Note: the PDK is modified. The flow below ran on IHP SG13G2 with a modified .lib file, in which the cells' delays, pin capacitances and power were randomly rescaled. The results are therefore not those of the original IHP SG13G2. The other PDK files (.lef, .gds, wire RC) are unchanged.

[src/rtl/core_mem_pkg.sv]
// Shared types for the core memory arbiter slice.
// Bus widths, requester select encoding and request payload bundle.
package core_mem_pkg;

    localparam int CORE_MEM_ADDR_W = 64;
    localparam int CORE_MEM_DATA_W = 64;

    typedef enum logic {
        ARB_IMEM = 1'b0,
        ARB_DMEM = 1'b1
    } arb_sel_t;

    typedef struct packed {
        logic [CORE_MEM_ADDR_W-1:0]   addr;
        logic                         wen;
        logic [CORE_MEM_DATA_W/8-1:0] strb;
        logic [CORE_MEM_DATA_W-1:0]   wdata;
    } mem_bus_t;

endpackage

[src/rtl/core_mem_arbiter.sv]
// Fetch / load-store arbiter onto the single core memory port.
// Define CORE_MEM_ARB_FAIRNESS_EN to bound fetch starvation.
module core_mem_arbiter
    import core_mem_pkg::*;
#(
    parameter int ADDR_W       = CORE_MEM_ADDR_W,
    parameter int DATA_W       = CORE_MEM_DATA_W,
    parameter int STARVE_LIMIT = 4
) (
    input  logic                g_clk,
    input  logic                g_resetn,

    input  logic                imem_req,
    input  logic                imem_wen,
    input  logic [ADDR_W-1:0]   imem_addr,
    input  logic [DATA_W/8-1:0] imem_strb,
    input  logic [DATA_W-1:0]   imem_wdata,
    output logic                imem_gnt,
    output logic                imem_err,
    output logic [DATA_W-1:0]   imem_rdata,

    input  logic                dmem_req,
    input  logic                dmem_wen,
    input  logic [ADDR_W-1:0]   dmem_addr,
    input  logic [DATA_W/8-1:0] dmem_strb,
    input  logic [DATA_W-1:0]   dmem_wdata,
    output logic                dmem_gnt,
    output logic                dmem_err,
    output logic [DATA_W-1:0]   dmem_rdata,

    output logic                mem_req,
    output logic                mem_wen,
    output logic [ADDR_W-1:0]   mem_addr,
    output logic [DATA_W/8-1:0] mem_strb,
    output logic [DATA_W-1:0]   mem_wdata,
    input  logic                mem_gnt,
    input  logic                mem_err,
    input  logic [DATA_W-1:0]   mem_rdata
);

    logic     lock_v;
    arb_sel_t lock_sel;
    logic     rsp_v;
    arb_sel_t rsp_sel;

    logic     lock_v_nxt;
    arb_sel_t lock_sel_nxt;
    logic     rsp_v_nxt;
    arb_sel_t rsp_sel_nxt;

    arb_sel_t sel;
    logic     starve_hit;
    logic     grant;

`ifdef CORE_MEM_ARB_FAIRNESS_EN
    logic [3:0] starve_cnt;
    logic [3:0] starve_cnt_nxt;

    assign starve_hit = imem_req
                     && (starve_cnt >= 4'(STARVE_LIMIT));

    always_comb begin
        starve_cnt_nxt = starve_cnt;
        if (!imem_req || (grant && sel == ARB_IMEM))
            starve_cnt_nxt = 4'd0;
        else if (grant && sel == ARB_DMEM
                 && starve_cnt != 4'hf)
            starve_cnt_nxt = starve_cnt + 4'd1;
    end

    always_ff @(posedge g_clk) begin
        if (!g_resetn)
            starve_cnt <= 4'd0;
        else
            starve_cnt <= starve_cnt_nxt;
    end
`else
    logic fair_unused;
    assign fair_unused = (STARVE_LIMIT > 0);
    assign starve_hit  = 1'b0;
`endif

    // A locked owner keeps the port until it is granted.
    always_comb begin
        sel = ARB_IMEM;
        if (lock_v)
            sel = lock_sel;
        else if (starve_hit)
            sel = ARB_IMEM;
        else if (dmem_req)
            sel = ARB_DMEM;
    end

    assign grant = mem_req && mem_gnt;

    always_ff @(posedge g_clk) begin
        if (!g_resetn) begin
            lock_v   <= 1'b0;
            lock_sel <= ARB_IMEM;
            rsp_v    <= 1'b0;
            rsp_sel  <= ARB_IMEM;
        end else begin
            lock_v   <= lock_v_nxt;
            lock_sel <= lock_sel_nxt;
            rsp_v    <= rsp_v_nxt;
            rsp_sel  <= rsp_sel_nxt;
        end
    end

    // Dropping req while locked simply releases the lock.
    always_comb begin
        lock_v_nxt   = mem_req && !mem_gnt;
        lock_sel_nxt = sel;
        rsp_v_nxt    = grant;
        rsp_sel_nxt  = sel;
    end

    always_comb begin
        mem_req   = 1'b0;
        mem_wen   = imem_wen;
        mem_addr  = imem_addr;
        mem_strb  = imem_strb;
        mem_wdata = imem_wdata;
        imem_gnt  = 1'b0;
        dmem_gnt  = 1'b0;
        unique case (sel)
            ARB_IMEM: begin
                mem_req  = imem_req;
                imem_gnt = mem_gnt;
            end
            ARB_DMEM: begin
                mem_req   = dmem_req;
                mem_wen   = dmem_wen;
                mem_addr  = dmem_addr;
                mem_strb  = dmem_strb;
                mem_wdata = dmem_wdata;
                dmem_gnt  = mem_gnt;
            end
            default: ;
        endcase
        if (!g_resetn) begin
            mem_req  = 1'b0;
            imem_gnt = 1'b0;
            dmem_gnt = 1'b0;
        end
    end

    assign imem_rdata = mem_rdata;
    assign dmem_rdata = mem_rdata;

    assign imem_err = g_resetn && mem_err && rsp_v
                   && rsp_sel == ARB_IMEM;
    assign dmem_err = g_resetn && mem_err && rsp_v
                   && rsp_sel == ARB_DMEM;

endmodule
[config.mk]
export PLATFORM = ihp-sg13g2
export DESIGN_NAME = core_mem_arbiter
export DESIGN_NICKNAME = d
export VERILOG_FILES = /design/src/rtl/core_mem_pkg.sv /design/src/rtl/core_mem_arbiter.sv
export SDC_FILE = /design/constraint.sdc
export NUM_CORES = 1
export LEC_CHECK = 0
export ABC_AREA = 1
export BUFFER_PORTS_ARGS = -buffer_cell sg13g2_buf_2
export CORE_AREA = 18 18 192 195
export CTS_CLUSTER_DIAMETER = 50
export CTS_CLUSTER_SIZE = 6
export DETAILED_ROUTE_END_ITERATION = 10
export DIE_AREA = 0 0 210 213
export LIB_FILES = /design/modified/sg13g2_stdcell_typ_1p20V_25C.lib
export PLACE_DENSITY = 0.49
export SLEW_MARGIN = 20
export SYNTH_ARGS = -nofsm -noshare
export SYNTH_HDL_FRONTEND = slang
export SYNTH_SLANG_ARGS = --single-unit
export TNS_END_PERCENT = 30
[constraint.sdc]
create_clock -name g_clk -period 1.11 [get_ports g_clk]
set_input_delay 0.222 -clock g_clk [delete_from_list [all_inputs] [get_ports g_clk]]
set_output_delay 0.222 -clock g_clk [all_outputs]
set_load 0.01 [all_outputs]
[ihp-sg13g2_excerpts/config.mk]
# Some lines of ihp-sg13g2/config.mk
# A value set with ?= is a default, which the design's own settings replace.
export DONT_USE_CELLS += \
sg13g2_lgcp_1 \
sg13g2_sighold \
sg13g2_slgcp_1 \
sg13g2_dfrbp_2
export MIN_ROUTING_LAYER    ?= Metal2
export MAX_ROUTING_LAYER    ?= Metal5
[ihp-sg13g2_excerpts/tech.lef]
# Some lines of ihp-sg13g2/lef/sg13g2_tech.lef
LAYER Metal2
  TYPE ROUTING ;
  DIRECTION VERTICAL ;
  PITCH 0.48 ;
  WIDTH 0.20 ;
END Metal2
LAYER Metal3
  TYPE ROUTING ;
  DIRECTION HORIZONTAL ;
  PITCH 0.42 ;
  WIDTH 0.20 ;
END Metal3
LAYER Metal4
  TYPE ROUTING ;
  DIRECTION VERTICAL ;
  PITCH 0.48 ;
  WIDTH 0.20 ;
END Metal4
LAYER Metal5
  TYPE ROUTING ;
  DIRECTION HORIZONTAL ;
  PITCH 0.42 ;
  WIDTH 0.20 ;
END Metal5
# Some lines of ihp-sg13g2/lef/sg13g2_stdcell.lef
SITE CoreSite
  CLASS CORE ;
  SIZE 0.48 BY 3.78 ;
END CoreSite
[ihp-sg13g2_excerpts/setRC.tcl]
# Some lines of ihp-sg13g2/setRC.tcl
# Resistance in kohm and capacitance in pF, per um of wire. Final timing uses extracted values instead.
set_layer_rc -layer Metal2 -resistance 2.53519E-03 -capacitance 1.69121E-04
set_layer_rc -layer Metal3 -resistance 1.54329E-03 -capacitance 1.82832E-04
set_layer_rc -layer Metal4 -resistance 6.31424E-04 -capacitance 1.66454E-04
set_layer_rc -layer Metal5 -resistance 6.84051E-04 -capacitance 8.57431E-05
set_wire_rc -signal -resistance 2.07259E-03 -capacitance 1.73072E-04
set_wire_rc -clock -resistance 2.48603E-03 -capacitance 1.44812E-04
[ihp-sg13g2_excerpts/modified/cells.lib]
/* modified .lib: these are not the original PDK's values */
/* An excerpt, not the whole library; the values are the modified ones that the flow read. It holds,
   for a selection of cell families, the type with the most instances after synthesis (run 1). Some
   cells of the worst setup path after layout (run 1) are included. Delay tables are given for some
   arcs of that path, cut to the rows and columns near its slews and loads. Of an arc's conditions,
   only those that set its delay on the path are kept. Further tables are examples, with their first
   few index points only. Other cells, attributes and tables are omitted. */
/* /design/modified/sg13g2_stdcell_typ_1p20V_25C.lib (modified) */
library (sg13g2_stdcell_typ_1p20V_25C) {
  delay_model : table_lookup;
  capacitive_load_unit (1,pf);
  leakage_power_unit : "1pW";
  time_unit : "1ns";
  voltage_unit : "1V";
  nom_voltage : 1.2;
  power_lut_template (POWER_7x7ds1) {
    variable_1 : input_transition_time;
    variable_2 : total_output_net_capacitance;
  }
  lu_table_template (TIMING_DELAY_7x7ds1) {
    variable_1 : input_net_transition;
    variable_2 : total_output_net_capacitance;
  }
  cell (sg13g2_buf_1) {
    area : 7.2576;
    cell_leakage_power : 111.42;
    pin (X) {
      direction : "output";
      function : "A";
      timing () {
        related_pin : "A";
        timing_sense : positive_unate;
        timing_type : combinational;
        cell_rise (TIMING_DELAY_7x7ds1) {
          index_1 ("0.0186, 0.0966, 0.174");
          index_2 ("0.0234, 0.039, 0.0648");
          values ( \
            "0.0853331, 0.117579, 0.170806", \
            "0.110429, 0.142727, 0.195871", \
            "0.126376, 0.158614, 0.211846" \
          );
        }
      }
      internal_power () {
        related_pin : "A";
        rise_power (POWER_7x7ds1) {
          index_1 ("0.0186, 0.0966, 0.174");
          index_2 ("0.001, 0.0234");
          values ( \
            "0.00954308, 0.0102278", \
            "0.00908989, 0.00965111", \
            "0.00915334, 0.00956504" \
          );
        }
      }
    }
    pin (A) {
      direction : "input";
      capacitance : 0.00181071;
      rise_capacitance : 0.00183418;
      fall_capacitance : 0.00178724;
    }
  }
  cell (sg13g2_buf_2) {
    area : 9.072;
    pin (X) {
      direction : "output";
      function : "A";
      timing () {
        related_pin : "A";
        timing_sense : positive_unate;
        timing_type : combinational;
        cell_rise (TIMING_DELAY_7x7ds1) {
          index_1 ("0.0186, 0.0966");
          index_2 ("0.001, 0.0468");
          values ( \
            "0.0414905, 0.0933895", \
            "0.0691962, 0.121895" \
          );
        }
      }
    }
    pin (A) {
      direction : "input";
      capacitance : 0.00209541;
      rise_capacitance : 0.0021304;
      fall_capacitance : 0.00206042;
    }
  }
  cell (sg13g2_dfrbpq_1) {
    area : 48.9888;
    cell_leakage_power : 566.673;
    pin (Q) {
      direction : "output";
      function : "IQ";
      timing () {
        related_pin : "CLK";
        timing_sense : non_unate;
        timing_type : rising_edge;
        cell_rise (TIMING_DELAY_7x7ds1) {
          index_1 ("0.0186, 0.0966, 0.174");
          index_2 ("0.001, 0.0234");
          values ( \
            "0.151623, 0.214909", \
            "0.188067, 0.251911", \
            "0.212965, 0.276693" \
          );
        }
      }
    }
    pin (CLK) {
      direction : "input";
      capacitance : 0.00274198;
      rise_capacitance : 0.00293966;
      fall_capacitance : 0.00251136;
    }
    pin (D) {
      direction : "input";
      capacitance : 0.00140542;
      rise_capacitance : 0.00139543;
      fall_capacitance : 0.00141542;
    }
    pin (RESET_B) {
      direction : "input";
      capacitance : 0.00503579;
      rise_capacitance : 0.00504562;
      fall_capacitance : 0.0050276;
    }
    ff (IQ,IQN) {
      clear : "RESET_B'";
      clocked_on : "CLK";
      next_state : "D";
    }
  }
  cell (sg13g2_inv_1) {
    area : 5.4432;
    cell_leakage_power : 65.5233;
    pin (Y) {
      direction : "output";
      function : "!(A)";
      timing () {
        related_pin : "A";
        timing_sense : negative_unate;
        timing_type : combinational;
        cell_rise (TIMING_DELAY_7x7ds1) {
          index_1 ("0.0186, 0.0966, 0.174");
          index_2 ("0.001, 0.0234");
          values ( \
            "0.0131614, 0.054334", \
            "0.0254934, 0.0815226", \
            "0.031654, 0.103059" \
          );
        }
      }
    }
    pin (A) {
      direction : "input";
      capacitance : 0.00249468;
      rise_capacitance : 0.0025397;
      fall_capacitance : 0.00244967;
    }
  }
  cell (sg13g2_nand2_1) {
    area : 7.2576;
    cell_leakage_power : 47.9349;
    pin (Y) {
      direction : "output";
      function : "!(A*B)";
      timing () {
        related_pin : "A";
        timing_sense : negative_unate;
        timing_type : combinational;
        cell_fall (TIMING_DELAY_7x7ds1) {
          index_1 ("0.0186, 0.0966");
          index_2 ("0.001, 0.0234");
          values ( \
            "0.0189941, 0.0782095", \
            "0.0333467, 0.104327" \
          );
        }
      }
      internal_power () {
        related_pin : "B";
        rise_power (POWER_7x7ds1) {
          index_1 ("0.0186, 0.0966, 0.174");
          index_2 ("0.001, 0.0234");
          values ( \
            "0.00253196, 0.00272346", \
            "0.00233394, 0.00254677", \
            "0.00248495, 0.00246672" \
          );
        }
      }
    }
    pin (A) {
      direction : "input";
      capacitance : 0.0031168;
      rise_capacitance : 0.00316185;
      fall_capacitance : 0.00307176;
    }
    pin (B) {
      direction : "input";
      capacitance : 0.00321637;
      rise_capacitance : 0.00334371;
      fall_capacitance : 0.00308902;
    }
  }
  cell (sg13g2_o21ai_1) {
    area : 9.072;
    cell_leakage_power : 91.1808;
    pin (Y) {
      direction : "output";
      function : "!((A1+A2)*B1)";
      timing () {
        related_pin : "B1";
        timing_sense : negative_unate;
        timing_type : combinational;
        when : "(!A1 * A2)";
        cell_rise (TIMING_DELAY_7x7ds1) {
          index_1 ("0.0186, 0.0966");
          index_2 ("0.001, 0.0234");
          values ( \
            "0.0167752, 0.0664723", \
            "0.0319949, 0.0942438" \
          );
        }
      }
      internal_power () {
        related_pin : "B1";
        rise_power (POWER_7x7ds1) {
          index_1 ("0.0186, 0.0966");
          index_2 ("0.001, 0.0234, 0.039");
          values ( \
            "0.00158805, 0.00206962, 0.00206247", \
            "0.00144423, 0.0018483, 0.00188484" \
          );
        }
      }
    }
    pin (A1) {
      direction : "input";
      capacitance : 0.00286582;
      rise_capacitance : 0.00294455;
      fall_capacitance : 0.00278708;
    }
    pin (A2) {
      direction : "input";
      capacitance : 0.00283951;
      rise_capacitance : 0.00299841;
      fall_capacitance : 0.00268061;
    }
    pin (B1) {
      direction : "input";
      capacitance : 0.00272819;
      rise_capacitance : 0.00280468;
      fall_capacitance : 0.00265169;
    }
  }
  cell (sg13g2_tiehi) {
    area : 7.2576;
    cell_leakage_power : 34.8397;
    pin (L_HI) {
      direction : "output";
      function : "1";
    }
  }
}
The following results are with the modified .lib, not the original.
# [The excerpt's cells in the synthesized netlist (run 1)]
[synth_cell_usage] cell="inv_1" count=148 area_um2=805.6
[synth_cell_usage] cell="nand2_1" count=145 area_um2=1052.4
[synth_cell_usage] cell="o21ai_1" count=138 area_um2=1251.9
[synth_cell_usage] cell="buf_1" count=129 area_um2=936.2
[synth_cell_usage] cell="dfrbpq_1" count=3 area_um2=147.0
[synth_cell_usage] cell="buf_2" count=3 area_um2=27.2
[synth_cell_usage] cell="tiehi" count=1 area_um2=7.3
[synth_cell_usage] cell="other types (5)" count=33 area_um2=756.6
[synth_cell_usage] cell="all cells" count=600 area_um2=4984.2

# [Slew, load and delay along the final worst setup path (run 1)]
# With extracted wires. A load is pins plus wire; the timer also models wire resistance, so a delay can differ from the table's value at that load.
[layout_launch] kind="reg2out" launch_clk_at_ns=0.0826
[layout_arcs] cell="dfrbpq_1" pins="CLK to Q" edge_in_out="rise to rise" wire_delay_in_ns=0.0000 input_slew_ns=0.0132 fanout=3 load_pF=0.0133 arc_delay_ns=0.1838 t_out_ns=0.2664
[layout_arcs] cell="nand2_1" pins="B to Y" edge_in_out="rise to fall" wire_delay_in_ns=0.0001 input_slew_ns=0.0609 fanout=2 load_pF=0.0073 arc_delay_ns=0.0482 t_out_ns=0.3147
[layout_arcs] cell="o21ai_1" pins="B1 to Y" edge_in_out="fall to rise" wire_delay_in_ns=0.0000 input_slew_ns=0.0359 fanout=2 load_pF=0.0072 arc_delay_ns=0.0346 t_out_ns=0.3494
[layout_arcs] cell="buf_4" pins="A to X" edge_in_out="rise to rise" wire_delay_in_ns=0.0001 input_slew_ns=0.0675 fanout=7 load_pF=0.0355 arc_delay_ns=0.0921 t_out_ns=0.4415
[layout_arcs] cell="buf_1" pins="A to X" edge_in_out="rise to rise" wire_delay_in_ns=0.0020 input_slew_ns=0.0386 fanout=7 load_pF=0.0250 arc_delay_ns=0.0949 t_out_ns=0.5384
[layout_arcs] cell="buf_1" pins="A to X" edge_in_out="rise to rise" wire_delay_in_ns=0.0005 input_slew_ns=0.0801 fanout=6 load_pF=0.0255 arc_delay_ns=0.1093 t_out_ns=0.6482
[layout_arcs] cell="nand2_1" pins="A to Y" edge_in_out="rise to fall" wire_delay_in_ns=0.0002 input_slew_ns=0.0814 fanout=1 load_pF=0.0037 arc_delay_ns=0.0387 t_out_ns=0.6871
[layout_arcs] cell="o21ai_1" pins="B1 to Y" edge_in_out="fall to rise" wire_delay_in_ns=0.0000 input_slew_ns=0.0275 fanout=1 load_pF=0.0056 arc_delay_ns=0.0289 t_out_ns=0.7160
[layout_arcs] cell="buf_2" pins="A to X" edge_in_out="rise to rise" wire_delay_in_ns=0.0001 input_slew_ns=0.0598 fanout=1 load_pF=0.0137 arc_delay_ns=0.0706 t_out_ns=0.7867
[layout_capture] arrival_ns=0.7869 required_ns=0.8880 path_slack_ns=0.1011

The following results are with the modified .lib, not the original.
==> run summary, run 1 <==
outcome: complete, no violations
library cells used by synthesis: 12
Flop pwr share: 8.0%
DRC violations left: 0
hold_buf cts: 0
vias in the first global route: 4309
Worst-Skew Late Latency: 0.08 ns
via count: 4169
slew of the pin with the lowest slew margin: 0.114 ns
Buffers on Ports: 421
leading area contributor after synthesis: o21ai_1
footprint of the multi-input gates: 2360 sq um
Clock Skew: 0.0000280 ns
cell internal pwr: 1610 uW
initial DRC count: 121
Pwr Total: 2280 uW
leakage power: 0.905 uW
Metal2 wire length: 11500 um
CTS Buf Count: 3
CTS root buf: buf_8
critical path's slowest cell: dfrbpq_1
Gate power share: 73.2%
tap cell count: 0
most common flop cell mapped by yosys: dfrbpq_1
GRT Total Usage: 6.46%
worst slack, placed: -0.0195 ns
Worst Hold Class: in2reg
Metal3 WL: 12100 um
die area: 44700 sq um
synth cell count leaders: inv_1, nand2_1, o21ai_1, buf_1, buf_8
Synth Cell Area: 4980 sq um
CP max FO: 7
FF+latch area: 147 sq um
Die W: 210 um
Initial DRT Pass Iterations: 4
initial antenna violation count: 0
cells after synthesis: 600
top-count cell post-synth: inv_1
# setup viols final: 0
Startpoint Class: flip-flop
DR WL Metal4: 314 um
Initial Utilization: 16.5%
unrepaired setup endpoints after global routing: false
Ports: 614
Routed wire per std cell: 25.7 um
Final Hold Viols: 0
post-detail-place hpwl: 22100 um
gr ovfl total: 0
CTS tree: built
share of layout cells above drive strength 1: 48.7%
VDD IR max: 4.47 mV
Inst Count DP: 925
Num Clock Sinks: 3
final setup margin: 0.101 ns
total number of yosys warnings: 1
maximum clock rate: 0.991 GHz
Synth Register Bits: 3
average size of a mapped cell: 8.31 sq um
Clock Power Share: 18.8%
CTS H-tree lvls: 1
Seq/Total Area, Yosys: 2.95%
R2R setup slack: 0.50 ns
global-route wire length before repair: 32300 um
Cell Area, Placed: 7640 sq um
post-route insts no fill: 930
core area: 30200 sq um
arrival time at the worst endpoint: 0.79 ns
cell area after layout: 7750 sq um
fin crit share: 90.9%
Rows: 46
Slew Limit Fails: 0
layout overhead on the synthesized area: 55.5%
min Tclk post-route: 1.01 ns
DR vias/cell: 4.48
switch share: 29.4%
CTS Buffer Depth: 2
worst rel slew slack: 95.5%
Synth area leaders: o21ai_1, nand2_1, buf_1, inv_1, buf_8
Slowest Stage Delay on Critical Path: 0.18 ns
area share of the largest cell type after synthesis: 25.1%
# nets final: 1275
Placer Congestion: 0.635
Cell Pwr Density: 295 nW/um^2
fillers: 2252
Sw Pwr: 671 uW
CP required: 0.89 ns
CP cell instances: nand2_1 -> o21ai_1 -> buf_4 -> buf_1 -> buf_1 -> nand2_1 -> o21ai_1 -> buf_2
max-fanout violation count: 0
remaining antenna violation count: 0
Clock Pin Slew Worst Setup and Hold Paths: 0.01 ns
Die Ht: 213 um
CP endpoint kind: output port
worst setup path class: reg2out
Max Cap Violations: 0
number of antenna diodes: 0
Routed WL: 23900 um
largest net degree at the start of global routing: 9
-- metrics by stage --
step	setup TNS, ns	hold WS (ns)	util, %
after floorplan	0	0.286	-
after global placement	0	0.351	25.2
after detailed placement	-0.0729	0.355	25.3
after CTS	0	0.267	25.6
after global routing	0	0.274	25.6
final	0	0.267	25.6
-- worst max-delay path, delay by kind of cell, from the launching register on --
| family | cells | cell delay [ns] |
|---|---|---|
| AO/OA/AOI/OAI | 2 | 0.06 |
| flip-flops | 1 | 0.18 |
| buffers and inverters | 4 | 0.36 |
| AND/OR/NAND/NOR | 2 | 0.09 |
-- what timing repair did --
item,CTS,global route
setup buffers,0,2
endpoints found under the setup margin,7,51
pin swaps,0,1
gates resized for setup,2,7
-- cells by family after synthesis --
family	share of synthesized area [%]
compound gates	25.1
buf+inv	49.6
other cells	0.146
simple gates	22.2
flops	2.95
-- final cells by class --
class,instances,share of cell area [%]
sequential,3,1.90
timing repair buffer,484,55.9
multi-input combinational,288,30.4
inverter,148,10.4
tie,3,0.281
clock buffer,4,1.10
-- worst paths after layout --
| kind | depth (start not counted) | end | from |
|---|---|---|---|
| max | 8 | mem_wdata[55] | lock_v |
| min | 3 | rsp_v | mem_gnt |
| max reg2reg | 6 | rsp_sel | lock_v |
| min reg2reg | 5 | rsp_v | lock_v |
-- cells in the final DEF, fill, tap and decap left out --
cell and n:
dfrbpq_1 3, nand2_1 145, inv_1 148, o21ai_1 138, buf_1 35, buf_4 2, buf_8 3, nand3b_1 1
tiehi 3, nand3_1 2, nand4_1 2, buf_2 448
-- metal layers --
metal   part of all wire (%)  track usage [%]  vias up
Metal3                    51             12.1       60
Metal2                    48             13.6     1808
Metal4                   1.3            0.310        0
Metal1                     -                -     2301
Metal5                     0                0        -
-- power groups by stage --
stage	Sequential, uW	Clock (uW)	Combinational (uW)
floorplan	182	0	943
global placement	183	0	1660
detailed placement	183	0	1660
CTS	182	433	1670
global route	182	441	1800
finish	182	430	1670
-- state kept, by name, summed over array words and instances (netlist names) --
register and flops:
lock_v 1, rsp_sel 1, rsp_v 1
Note: power is estimated with default switching activity, not from simulation.
==> run 2: changes to the inputs <==
--- a/config.mk
+++ b/config.mk
@@ -5,15 +5,14 @@
 export SDC_FILE = /design/constraint.sdc
 export NUM_CORES = 1
 export LEC_CHECK = 0
-export ABC_AREA = 1
 export BUFFER_PORTS_ARGS = -buffer_cell sg13g2_buf_2
-export CORE_AREA = 18 18 192 195
+export CORE_AREA = 18 18 193 196
 export CTS_CLUSTER_DIAMETER = 50
 export CTS_CLUSTER_SIZE = 6
 export DETAILED_ROUTE_END_ITERATION = 10
-export DIE_AREA = 0 0 210 213
+export DIE_AREA = 0 0 211 214
 export LIB_FILES = /design/modified/sg13g2_stdcell_typ_1p20V_25C.lib
-export PLACE_DENSITY = 0.49
+export PLACE_DENSITY = 0.46
 export SLEW_MARGIN = 20
 export SYNTH_ARGS = -nofsm -noshare
 export SYNTH_HDL_FRONTEND = slang
The following results are with the modified .lib, not the original.
==> run 2 against run 1 <==
  * Clock-buffer cell count did not move
  * Wire length shrank 2.3%
  * Register-to-register slack got worse by 0.07 ns
  * Cell area decreased by 9.4%
  * First-iteration DRC count decreased by 18%
  * Total power is 4.5% higher
  * Combinational power up 6%
  * Clock skew about the same
  * Area after synthesis decreased by 14%
==> run summary, run 2 <==
Die Ht: 214 um
min Tclk post-route: 1.05 ns
R2R setup slack: 0.43 ns
library cells used by synthesis: 15
Synth Cell Area: 4290 sq um
Worst Hold Class: in2reg
Final Hold Viols: 0
Routed wire per std cell: 38.0 um
initial DRC count: 99
layout overhead on the synthesized area: 63.6%
Synth Register Bits: 3
Placer Congestion: 0.655
largest net degree at the start of global routing: 9
CTS tree: built
Worst-Skew Late Latency: 0.08 ns
area share of the largest cell type after synthesis: 58.8%
# setup viols final: 0
leading area contributor after synthesis: mux2_1
VDD IR max: 5.60 mV
worst setup path class: reg2out
Cell Pwr Density: 340 nW/um^2
Top Registers: lock_v: 1 flops, rsp_sel: 1 flops, rsp_v: 1 flops
CP endpoint kind: output port
Post-CTS Setup Bufs: 0
share of layout cells above drive strength 1: 73.0%
Worst R2R Path Depth: 4
Buffers on Ports: 421
Clock Pin Slew Worst Setup and Hold Paths: 0.01 ns
average size of a mapped cell: 14.2 sq um
number of antenna diodes: 0
Startpoint Class: flip-flop
max-fanout violation count: 0
Clock Skew: 0.0000365 ns
tap cell count: 0
fin crit share: 95.0%
top-count cell post-synth: mux2_1
CP required: 0.89 ns
GRT Total Usage: 6.24%
CTS Buffer Depth: 2
Slew Limit Fails: 0
CTS Buf Count: 3
worst rel slew slack: 94.6%
most common cell after layout, fill and taps aside: buf_2
Inst Count DP: 610
commonest non-fill, non-tap cells in the layout: buf_2, mux2_1, buf_4, buf_1, nor2_1
outcome: complete, no violations
reg2reg end: rsp_sel
Crit Reg-Reg Startpoint: lock_v
Die W: 211 um
DR vias/cell: 4.93
DRC violations left: 0
Synth area leaders: mux2_1, buf_1, buf_16, dfrbpq_1, buf_4
CP max FO: 6
Max Cap Violations: 0
Routed WL: 23300 um
WHS Endpoint: lock_v
Hold WS: 0.256 ns
Hold Crit Depth: 2
post-detail-place hpwl: 21600 um
Initial Utilization: 14.1%
via count: 3029
Ports: 614
global-route wire length before repair: 30100 um
Rows: 46
gr ovfl total: 0
crit path from: lock_v
CTS H-tree lvls: 1
Initial DRT Pass Iterations: 4
maximum clock rate: 0.948 GHz
core area: 30400 sq um
cells after synthesis: 302
Hold Path Origin: mem_gnt
most common flop cell mapped by yosys: dfrbpq_1
arrival time at the worst endpoint: 0.83 ns
initial antenna violation count: 0
die area: 45200 sq um
Num Clock Sinks: 3
post-route insts no fill: 614
synth cell count leaders: mux2_1, buf_1, buf_16, buf_4, nor2_1
total number of yosys warnings: 1
vias in the first global route: 3462
remaining antenna violation count: 0
# nets final: 959
Pwr Total: 2390 uW
slew of the pin with the lowest slew margin: 0.136 ns
fillers: 2174
Seq/Total Area, Yosys: 3.42%
leakage power: 0.961 uW
CTS root buf: buf_8
## run 2: timing repair
action                                  4_1_cts  5_1_grt
resized for setup                             2       16
endpoints found under the setup margin        8       98
hold buffers                                  0        0
## run 2: metal layers
layer   part of all wire [%]  routed length, um  up-vias  track usage [%]
Metal5                     0                  0        -                0
Metal4                   1.2                279        0            0.259
Metal3                    58              13600       55             13.1
Metal2                    40               9420     1449             11.3
Metal1                     -                  -     1525                -
## run 2: worst max-delay path by stage
| stage | to | slack (ns) | depth (start not counted) |
|---|---|---|---|
| after detailed placement | mem_wdata[36] | 0.008 | 7 |
| after CTS | mem_wdata[50] | 0.0002 | 6 |
| after floorplan | mem_addr[0] | 0.28 | 5 |
| after global routing | mem_wdata[50] | -0.0006 | 6 |
| after global placement | mem_wdata[50] | 0.03 | 7 |
| final | mem_addr[37] | 0.06 | 6 |
## run 2: worst max-delay path, cell delays in order (launching register included)
cell      delay (ns)
dfrbpq_1        0.17
mux2_1          0.11
buf_4           0.08
buf_4           0.08
buf_1           0.10
mux2_1          0.14
buf_2           0.06
## run 2: cells by family (layout without fill, tap and decap cells)
family	Yosys count	in the layout	synth area share, %
and+or+nand+nor	11	11	2.07
other	1	3	0.169
DFF	3	3	3.42
buffers and inverters	147	457	35.3
AOI/OAI and AO/OA	1	1	0.211
muxes	139	139	58.8
## run 2: layout make-up
cell class	count	area [sq um]	share of cell area, %
Clock buffer	4	85.3	1.21
Multi-Input combinational cell	151	2620	37.3
Inverter	3	16.3	0.233
Tie cell	3	21.8	0.310
Sequential cell	3	147	2.09
Timing Repair Buffer	450	4130	58.8
## run 2: power by group
group | switching, uW | internal, uW
Clock | 47.4 | 384
Combinational | 493 | 1280
Sequential | 1.53 | 180
Total | 542 | 1840
## run 2: stage by stage
step	setup TNS (ns)	util (%)	instance area, sq um	worst slack (ns)
after global routing	-0.000631	23.1	7020	-0.000631
final	0	23.1	7020	0.0551
after CTS	0	22.9	6950	0.000230
after floorplan	0	-	4310	0.280
after global placement	0	22.6	6860	0.0308
after detailed placement	0	22.6	6860	0.00824
==> run 3: changes to the inputs <==
==> constraint.sdc (replaced) <==
create_clock -name g_clk -period 1.26 [get_ports g_clk]
set_input_delay 0.252 -clock g_clk [delete_from_list [all_inputs] [get_ports g_clk]]
set_output_delay 0.252 -clock g_clk [all_outputs]
set_load 0.01 [all_outputs]
The following results are with the modified .lib, not the original.
==> run 3 against run 2 <==
  * First-iteration DRC count fell by 14%
  * Via count rose by 1.7%
  * Die area did not move
  * Sequential power fell by 12%
  * Critical path type is now in2out
  * Largest power group unchanged
==> run summary, run 3 (same netlist as run 2, synthesis figures left out) <==
outcome: complete, no violations
Crit Reg-Reg Startpoint: lock_v
worst rel slew slack: 93.9%
fin crit share: 93.6%
CP endpoint kind: output port
CTS tree: built
share of layout cells above drive strength 1: 70.3%
Buffers on Ports: 421
CTS Buffer Depth: 2
Slew Limit Fails: 0
Die W: 211 um
Num Clock Sinks: 3
maximum clock rate: 0.848 GHz
worst setup path class: in2out
min Tclk post-route: 1.18 ns
via count: 3082
Max Cap Violations: 0
number of antenna diodes: 0
Clock Skew: 0.000103 ns
Worst-Skew Late Latency: 0.08 ns
Gate power share: 74.1%
GRT Total Usage: 6.47%
CTS root buf: buf_8
Startpoint Class: input pin
most common cell after layout, fill and taps aside: buf_2
Cell Pwr Density: 298 nW/um^2
post-detail-place hpwl: 22300 um
Resized cells post-CTS: 0
tap cell count: 0
DRC violations left: 0
CP required: 1.01 ns
core area: 30400 sq um
die area: 45200 sq um
largest net degree at the start of global routing: 9
CTS Buf Count: 3
max-fanout violation count: 0
CTS H-tree lvls: 1
Flop pwr share: 7.7%
VDD IR max: 1.47 mV
cell internal pwr: 1600 uW
initial antenna violation count: 0
Final Hold Viols: 0
arrival time at the worst endpoint: 0.93 ns
vias in the first global route: 3491
hold_buf cts: 0
CP max FO: 7
global-route wire length before repair: 31300 um
Routed WL: 23800 um
# nets final: 965
Clock Power Share: 18.2%
Ports: 614
# setup viols final: 0
gr ovfl total: 0
switch share: 23.1%
slew of the pin with the lowest slew margin: 0.153 ns
remaining antenna violation count: 0
setup TNS: 0 ns
Worst Hold Class: in2reg
Sw Pwr: 480 uW
Initial Utilization: 14.1%
unrepaired setup endpoints after global routing: false
DR vias/cell: 4.97
Top Registers: lock_v: 1 flops, rsp_sel: 1 flops, rsp_v: 1 flops
Rows: 46
Clock Pin Slew Worst Setup and Hold Paths: 0.01 ns
leakage power: 0.959 uW
commonest non-fill, non-tap cells in the layout: buf_2, mux2_1, buf_1, nor2_1
Hold WS: 0.281 ns
layout overhead on the synthesized area: 62.7%
Placer Congestion: 0.655
Hold Path Origin: mem_gnt
initial DRC count: 85
crit path from: dmem_req
Post-CTS Setup Bufs: 0
Die Ht: 214 um
Initial DRT Pass Iterations: 4
Routed wire per std cell: 38.5 um
[run 3: routing by layer]
metal   GRT usage, %  wire [um]  vias up
Metal1             -          -     1539
Metal2          11.8       9530     1485
Metal3          13.6      14000       58
Metal4         0.259        300        0
Metal5             0          0        -
[run 3: through the flow]
stage	std cells	total power (uW)	setup WS, ns	instance area [sq um]	utilization [%]
after floorplan	304	1110	0.370	4310	-
after global routing	620	2170	0.00491	6980	23.0
after detailed placement	616	1700	0.0555	6900	22.7
after CTS	620	2090	0.0539	6980	23.0
after global placement	616	1710	0.0676	6900	22.7
final	620	2080	0.0807	6980	23.0
[run 3: layout make-up]
type | count | area (sq um)
Clock buffer | 4 | 85.3
Fill cell | 2187 | 23400
Inverter | 3 | 16.3
Multi-Input combinational cell | 151 | 2620
Sequential cell | 3 | 147
Tie cell | 3 | 21.8
Timing Repair Buffer | 456 | 4090
[run 3: power by group through the flow]
stage          combinational [uW]  clock, uW  sequential [uW]
6_report                     1540        379              160
5_1_grt                      1620        388              161
4_1_cts                      1550        381              160
3_5_place_dp                 1540          0              161
3_3_place_gp                 1550          0              161
2_1_floorplan                 949          0              161
[run 3: worst max-delay path, cell delays in order]
cell	delay, ns
buf_2	0.04
mux2_1	0.10
buf_1	0.15
buf_1	0.14
mux2_1	0.17
buf_2	0.07
[run 3: path summary, 6_finish.rpt]
check | to | slack, ns | cells past startpoint
setup / recovery | mem_addr[35] | 0.08 | 6
hold / removal | lock_v | 0.28 | 2
setup reg to reg | rsp_sel | 0.48 | 5
hold reg to reg | lock_v | 0.36 | 3
